**src/rtl/stage_mem_pkg.sv**
```systemverilog
// Shared types and constants for the lookup-stage table RAM port-B sequencer.
// Latency: n/a (declarations only).
// Backpressure: n/a.
package stage_mem_pkg;

   // Default geometry of one stage table.
   localparam int unsigned DATA_W_DEF = 72;
   localparam int unsigned ADDR_W_DEF = 10;

   // Command type carried on upd_rd.
   localparam logic CMD_WR = 1'b0;
   localparam logic CMD_RD = 1'b1;

   // Sequencer states.
   typedef enum logic [1:0] {
      IDLE    = 2'd0,
      CLEAR   = 2'd1,
      RD_WAIT = 2'd2,
      RSP     = 2'd3
   } state_e;

   // Saturating 32-bit increment for the statistics counters.
   function automatic logic [31:0] sat_inc(input logic [31:0] v);
      return (v == 32'hFFFF_FFFF) ? v : v + 32'd1;
   endfunction

endpackage

```
**src/rtl/stage_mem_ctrl.sv**
```systemverilog
// Port-B sequencer for one stage table: host writes/read-backs plus a whole-table clear; STAGE_MEM_CTRL_STATS_EN adds command counters.
// Latency: write issued in the accept cycle; read data valid 2 cycles after accept; clear takes 2**ADDR cycles, done pulse 1 cycle later.
// Backpressure: upd_ready low outside IDLE and while clr_start is high; read response held until rsp_ready.
module stage_mem_ctrl
   import stage_mem_pkg::*;
#(
   parameter int unsigned     STAGE_ID    = 0,
   parameter int unsigned     DATA        = DATA_W_DEF,
   parameter int unsigned     ADDR        = ADDR_W_DEF,
   parameter logic [DATA-1:0] CLEAR_VALUE = {DATA{1'b0}}
)(
   input  logic              clk,
   input  logic              rst_n,
   input  logic              upd_valid,
   output logic              upd_ready,
   input  logic              upd_rd,
   input  logic [ADDR-1:0]   upd_addr,
   input  logic [DATA-1:0]   upd_data,
   output logic              rsp_valid,
   input  logic              rsp_ready,
   output logic [DATA-1:0]   rsp_data,
   input  logic              clr_start,
   output logic              clr_done,
   output logic              busy,
   output logic              mem_wr,
   output logic [ADDR-1:0]   mem_addr,
   output logic [DATA-1:0]   mem_din,
   input  logic [DATA-1:0]   mem_dout
`ifdef STAGE_MEM_CTRL_STATS_EN
   ,
   output logic [31:0]       stat_wr_cnt,
   output logic [31:0]       stat_rd_cnt
`endif
);

   // Counter value of the final clear write; the extra MSB keeps the walk from wrapping.
   localparam logic [ADDR:0] LAST_ADDR = {1'b0, {ADDR{1'b1}}};

   state_e          r_state;
   state_e          w_state_nxt;
   logic [ADDR:0]   r_clr_cnt;
   logic [DATA-1:0] r_rsp_data;
   logic            r_clr_done;

   logic            w_idle;
   logic            w_upd_rdy;
   logic            w_acc;
   logic            w_acc_wr;
   logic            w_acc_rd;
   logic            w_clr_go;
   logic            w_clr_last;

   // A clear request in IDLE takes precedence and blocks any command that cycle.
   assign w_idle     = (r_state == IDLE);
   assign w_upd_rdy  = w_idle & ~clr_start;
   assign w_acc      = upd_valid & w_upd_rdy;
   assign w_acc_wr   = w_acc & (upd_rd == CMD_WR);
   assign w_acc_rd   = w_acc & (upd_rd == CMD_RD);
   assign w_clr_go   = w_idle & clr_start;
   assign w_clr_last = (r_state == CLEAR) && (r_clr_cnt == LAST_ADDR);

   // Next-state selection; writes never leave IDLE so they stream at one per cycle.
   always_comb begin
      w_state_nxt = r_state;
      case (r_state)
         IDLE: begin
            if (clr_start)     w_state_nxt = CLEAR;
            else if (w_acc_rd) w_state_nxt = RD_WAIT;
         end
         CLEAR: begin
            if (w_clr_last) w_state_nxt = IDLE;
         end
         RD_WAIT: w_state_nxt = RSP;
         RSP: begin
            if (rsp_ready) w_state_nxt = IDLE;
         end
         default: w_state_nxt = IDLE;
      endcase
   end

   // State register; reset aborts any clear walk or pending read outright.
   always_ff @(posedge clk or negedge rst_n) begin
      if (!rst_n) r_state <= IDLE;
      else        r_state <= w_state_nxt;
   end

   // Clear address walk: restarts at zero on each accepted clear request.
   always_ff @(posedge clk or negedge rst_n) begin
      if (!rst_n)                 r_clr_cnt <= '0;
      else if (w_clr_go)          r_clr_cnt <= '0;
      else if (r_state == CLEAR)  r_clr_cnt <= r_clr_cnt + (ADDR+1)'(1);
   end

   // Done pulse lands in the first IDLE cycle after the last clear write.
   always_ff @(posedge clk or negedge rst_n) begin
      if (!rst_n) r_clr_done <= 1'b0;
      else        r_clr_done <= w_clr_last;
   end

   // Capture RAM read data once; it then stays stable for the whole response phase.
   always_ff @(posedge clk or negedge rst_n) begin
      if (!rst_n)                  r_rsp_data <= '0;
      else if (r_state == RD_WAIT) r_rsp_data <= mem_dout;
   end

   // Port-B drive: clear writes, or the command accepted this cycle; idle otherwise.
   always_comb begin
      mem_wr   = 1'b0;
      mem_addr = '0;
      mem_din  = '0;
      if (r_state == CLEAR) begin
         mem_wr   = 1'b1;
         mem_addr = r_clr_cnt[ADDR-1:0];
         mem_din  = CLEAR_VALUE;
      end else if (w_acc) begin
         mem_wr   = w_acc_wr;
         mem_addr = upd_addr;
         if (w_acc_wr) mem_din = upd_data;
      end
   end

   // Guard: a port-B write must never overlap an outstanding read-back.
   always_comb begin
      assert (!(mem_wr && ((r_state == RD_WAIT) || (r_state == RSP))))
         else $error("stage_mem_ctrl[%0d]: port B write during read-back", STAGE_ID);
   end

   assign upd_ready = w_upd_rdy;
   assign rsp_valid = (r_state == RSP);
   assign rsp_data  = r_rsp_data;
   assign clr_done  = r_clr_done;
   assign busy      = ~w_idle;

`ifdef STAGE_MEM_CTRL_STATS_EN
   logic [31:0] r_stat_wr;
   logic [31:0] r_stat_rd;

   // Saturating command counters, zeroed by an accepted clear; clear writes are not counted.
   always_ff @(posedge clk or negedge rst_n) begin
      if (!rst_n) begin
         r_stat_wr <= '0;
         r_stat_rd <= '0;
      end else if (w_clr_go) begin
         r_stat_wr <= '0;
         r_stat_rd <= '0;
      end else begin
         if (w_acc_wr) r_stat_wr <= sat_inc(r_stat_wr);
         if (w_acc_rd) r_stat_rd <= sat_inc(r_stat_rd);
      end
   end

   assign stat_wr_cnt = r_stat_wr;
   assign stat_rd_cnt = r_stat_rd;
`endif

endmodule

```
**config.mk**
```make
export PLATFORM = ihp-sg13g2
export DESIGN_NAME = stage_mem_ctrl
export DESIGN_NICKNAME = d
export VERILOG_FILES = /design/src/rtl/stage_mem_pkg.sv /design/src/rtl/stage_mem_ctrl.sv
export SDC_FILE = /design/constraint.sdc
export NUM_CORES = 1
export LEC_CHECK = 0
export BUFFER_PORTS_ARGS = -buffer_cell sg13g2_buf_2
export CAP_MARGIN = 15
export CORE_AREA = 20 20 147 176
export CTS_CLUSTER_SIZE = 8
export DETAILED_ROUTE_END_ITERATION = 7
export DIE_AREA = 0 0 167 196
export GPL_ROUTABILITY_DRIVEN = 0
export PLACE_DENSITY = 0.82
export SLEW_MARGIN = 20
export SYNTH_ARGS = -nofsm -noshare
export SYNTH_HDL_FRONTEND = slang
export SYNTH_SLANG_ARGS = --single-unit
```
**constraint.sdc**
```tcl
create_clock -name clk -period 0.9 [get_ports clk]
set_input_delay 0.135 -clock clk [delete_from_list [all_inputs] [get_ports clk]]
set_output_delay 0.135 -clock clk [all_outputs]
set_load 0.05 [all_outputs]
```
---- After elaboration in Yosys (flattened, before gate mapping) ----
Index checks and enable logic that the tools add are counted.
storage, ports and cells
  register bits after elaboration ......... 86
  bits of input ports ..................... 160
  output and inout bits ................... 159
operators by class
  $add $sub $neg .......................... 1
  eq/ne operators ......................... 7
  multiplexer cells ....................... 14
  bitwise operators ....................... 8
  reductions and logical operators ........ 4
operators by type and width
  kind                                             number
  2-to-1 mux 72 bit                                3
  2-to-1 mux 11 bit                                2
  2-to-1 mux 10 bit                                2
  adder 11 x 1 -> 11 bit, second input constant    1
  == test 11 x 10 -> 1 bit, second input constant  1
  2-to-1 mux 2 bit                                 4
  case mux 2 bit (4 select lines)                  1
  bitwise AND 1 bit                                5
  == test 2 bit, second input constant             2
  != test 3 x 2 -> 1 bit, second input constant    1
  NOT 1 bit                                        3
  AND reduction 3 bit                              1
  == test 2 x 1 -> 1 bit, second input constant    1
  logical NOT 2 bit                                1
  2-to-1 mux 1 bit                                 2
  != test 2 x 1 -> 1 bit, second input constant    1
  != test 2 bit, second input constant             1
  nonzero test 2 bit                               1
  logical AND 1 bit                                1

---- Logic depth before layout (Yosys ltp) ----
  word-level depth ........................ 7
  mapped depth ............................ 6
  depth with buffers taken out ............ 4

---- Least setup slack after synthesis ----
No wires, ideal clock.
  path kind ............................... reg2out
  start ................................... register r_state[0]
  end ..................................... output mem_din[10]
  arrival time ............................ 1.006 ns
  data required time ...................... 0.765 ns
  slack ................................... -0.241 ns
  cell stages (with the launch flop) ...... 7
  path buffers ............................ 2
  cells stage by stage .................... dfrbpq_1 nor2_2 inv_2 nor4_2 buf_8 buf_8 and2_1
between the ends
  cells in the longest elaborated chain, start to end .. 7
  elaborated cells on any way between the ends .. 8
  those cells by class .................... eq/ne: 1; mux: 3; bitwise: 3; reduce/logical: 1
ends and longest elaborated chain
  element                   line                   source
  start: declaration        stage_mem_ctrl.sv:39   state_e r_state;
  start signal: assignment  stage_mem_ctrl.sv:84   else r_state <= w_state_nxt;
  logical NOT 2 bit         stage_mem_ctrl.sv:54   assign w_idle = (r_state == IDLE);
  bitwise AND 1 bit         stage_mem_ctrl.sv:55   assign w_upd_rdy = w_idle & ~clr_start;
  bitwise AND 1 bit         stage_mem_ctrl.sv:56   assign w_acc = upd_valid & w_upd_rdy;
  bitwise AND 1 bit         stage_mem_ctrl.sv:57   assign w_acc_wr = w_acc & (upd_rd == CMD_WR);
  2-to-1 mux 72 bit         stage_mem_ctrl.sv:118  if (w_acc_wr) mem_din = upd_data;
  2-to-1 mux 72 bit         stage_mem_ctrl.sv:115  end else if (w_acc) begin
  2-to-1 mux 72 bit (*)     stage_mem_ctrl.sv:111  if (r_state == CLEAR) begin
  end: declaration          stage_mem_ctrl.sv:27   output logic [DATA-1:0] mem_din,
Mark *: on every way between the ends. The rest lies on a longest branch, timed or not.

---- Worst setup path in the final report ----
  start ................................... register r_state[1]
  end ..................................... output mem_din[47]
Same word-level chain as after synthesis.

==> flow_summary_export.csv <==
group,metric,value,unit
detailed_routing,vias,4565,
logic_synthesis,netlist_top_cells_area,"dfrbpq_1 57%, mux2_1 19%, and2_1 10%",
global_route,grt_usage,0.120,
finish,layout_commonest_cell,"buf_2",
floorplan,core_area,19200,um2
logic_synthesis,synth_seq_cells,86,
cts,cts_buffer_depth,2,
detailed_routing,drt-metal2-wl,17000,um
sta,fmax,0.712,GHz
detailed_routing,wl_metal4,2540,um
sta,max-slew-margin-rel,0.877,
detailed_routing,ant_nets,0,
logic_synthesis,avgSynthCellArea,21.6,um2
cts,clkTransAtPathRegs,0.03,ns
logic_synthesis,ys_seq_area_frac,0.567,
floorplan,die_w,167,um
finish,drive_gt1_frac,0.654,
power_and_ir_drop,p_leak,537,nW
power_and_ir_drop,clkPwrFrac,0.193,
sta,fin_skew,0.00433,ns
finish,layout_common_cells,"246 x buf_2, 110 x buf_8, 82 x dfrbpq_1",
run_status,status,"complete, but fails checks",
detailed_routing,wl_per_cell,40.9,um
cts,root_buffer,"buf_8",
sta,final_max_slew_viol_count,0,
logic_synthesis,yosysWarnings,1,
power_and_ir_drop,vdd_drop_max,14.7,mV
finish,area_growth,86.8,%
floorplan,pin_count,319,
power_and_ir_drop,p_comb_frac,0.406,
placed_design,portBuffers,318,
worst_setup_path,cp_cell_sequence,"nor2_2, inv_4, nor4_2, buf_2, buf_8, and2_2, buf_8",
global_route,grt-ovfl-total,0,
sta,timing.final.ws_setup,-0.504,ns
worst_setup_path,critPathMaxFanout,8,
sta,fin_crit_sh,1.56,
cts,cts_tree,"done",
cts,htree_levels,4,
worst_setup_path,worstPathRequired,0.76,ns
logic_synthesis,synth_area,7430,um2
sta,hold_viol,0,
cts,cts_buffers,17,
logic_synthesis,ys_types,27,
power_and_ir_drop,swShare,0.336,
sta,fanout_violations,1,
sta,layout_min_cycle_time,1.40,ns
power_and_ir_drop,p_int,13.5,mW
sta,whs,0.0313,ns
global_route,first_global_vias,4532,
worst_setup_path,startpoint_type,"flip-flop",
worst_setup_path,path_class,"flip-flop to primary output",
sta,fin_tns_setup,-48.59,ns
logic_synthesis,syn_inst,344,
sta,worst_pin_slew,0.308,ns
cts,holdBufCountCts,0,
finish,nets,915,
logic_synthesis,yosys.area.top_type,"dfrbpq_1",
power_and_ir_drop,power.density,1460,nW/um2
detailed_routing,vias_per_cell,5.98,
job,drv_cap,0,
global_route,grt_antenna_before_repair,0,
floorplan,die_h,196,um
run_status,failed_checks,"max-fanout violations, negative setup slack",
detailed_routing,drt_pre_antenna_iters,4,
worst_setup_path,cp.arrival,1.27,ns
floorplan,dieArea,32700,um2
worst_setup_path,crit_path_top_delay_cell,"dfrbpq_2",
worst_hold_path,hold_class,"primary input to flip-flop",
cts,clock-sinks,86,
logic_synthesis,syn_nets,504,
global_route,grt_max_degree,17,
floorplan,num_tap_cells,0,
placed_design,dp_hpwl,21200,um
power_and_ir_drop,pwr-share-seq,0.402,
detailed_routing,drc,0,
detailed_routing,wl_metal3,11600,um
finish,antennaDiodeCount,0,
placed_design,place_ws,-0.281,ns
worst_setup_path,end_kind,"primary output",
power_and_ir_drop,switching_power,6.82,mW
detailed_routing,wl,31200,um
cts,insertion_delay,0.29,ns
sta,grt_setup_unrepaired,"yes",
detailed_routing,drt_iter0_markers,379,
worst_setup_path,max_stage_delay,0.18,ns
sta,setup_violations,171,
floorplan,rows,40,
finish,fillers,708,
floorplan,initial_core_util,0.388,
logic_synthesis,synth_top_area_frac,0.567,
global_route,grt_pass1_wl,41600,um
worst_setup_path,cp_common_cell,"buf_8",
-- stage by stage --
step           cells  area [um2]  power (mW)  utilization
2_1_floorplan    344        7610        12.7            -
3_3_place_gp     718       11200        15.2        0.586
3_5_place_dp     720       11200        15.4        0.586
4_1_cts          755       13600        20.0        0.711
5_1_grt          763       13900        21.0        0.724
6_report         763       13900        20.3        0.724
-- sequential cells by signal (all words and copies together), names as in the netlist --
register	flops
rsp_data	72
r_clr_cnt	11
r_state	2
clr_done	1
-- cells in the mapped netlist, drive strengths merged --
cell,instances
dfrbpq,86
and2,84
mux2,79
buf,23
a21oi,14
a21o,13
inv,13
nor4,5
o21ai,5
nor2,4
nor3,4
or3,3
nand2,2
nand3b,2
a221oi,1
nand2b,1
nand3,1
nand4,1
nor2b,1
or2,1
or4,1
-- per-layer routing --
layer   vias up  GRT usage  share of wire
Metal2     2232      0.324           0.55
Metal4        0     0.0221          0.081
Metal1     2066          -              -
Metal5        -          0              0
Metal3      267      0.156           0.37
-- logic make-up (layout without fill, tap and decap cells) --
logic type / count (synthesis) / in the layout / synth area share
AND/OR/NAND/NOR: 110 / 110 / 0.139
flip-flops: 86 / 86 / 0.567
multiplexers: 79 / 79 / 0.193
buffers and inverters: 36 / 455 / 0.0530
AO/OA/AOI/OAI: 33 / 33 / 0.0474
-- power groups by stage --
stage | logic, mW | clock network (mW) | registers, mW
6_report | 8.24 | 3.91 | 8.17
5_1_grt | 8.55 | 4.12 | 8.29
4_1_cts | 7.91 | 3.96 | 8.16
3_5_place_dp | 7.29 | 0 | 8.13
3_3_place_gp | 7.11 | 0 | 8.12
2_1_floorplan | 2.13 | 0 | 10.6
-- cell type report --
cell class / instances / area, um2 / share of cell area
clock buffer: 17 / 749 / 0.0540
timing repair buffer: 415 / 5710 / 0.411
multi-input combinational: 222 / 3070 / 0.221
clock inverter: 10 / 54.4 / 0.00392
inverter: 13 / 78.0 / 0.00562
sequential: 86 / 4220 / 0.304
-- worst max-delay path, delay by kind of cell (launching register included) --
family	cells	cell delay (ns)
buffers and inverters	4	0.41
DFF	1	0.18
and+or+nand+nor	3	0.39
-- worst paths after layout --
check	start	slack [ns]	depth (start not counted)	to
worst min-delay path	mem_dout[67]	0.03	2	rsp_data[67]
worst max-delay path	r_state[1]	-0.50	7	mem_din[47]
min in group asynchronous	rst_n	0.11	1	rsp_data[56]
worst max register to register	r_state[1]	-0.27	8	r_clr_cnt[8]
max in group asynchronous	rst_n	0.30	4	rsp_data[40]
worst min register to register	rsp_data[69]	0.32	1	rsp_data[69]
-- timing repair --
action                     in CTS  in global routing
pin swaps                       5                 10
gates resized for setup       207                 22
setup endpoints to repair     170                172
setup buffers                   8                  9
Power figures use the tool's default switching activity.
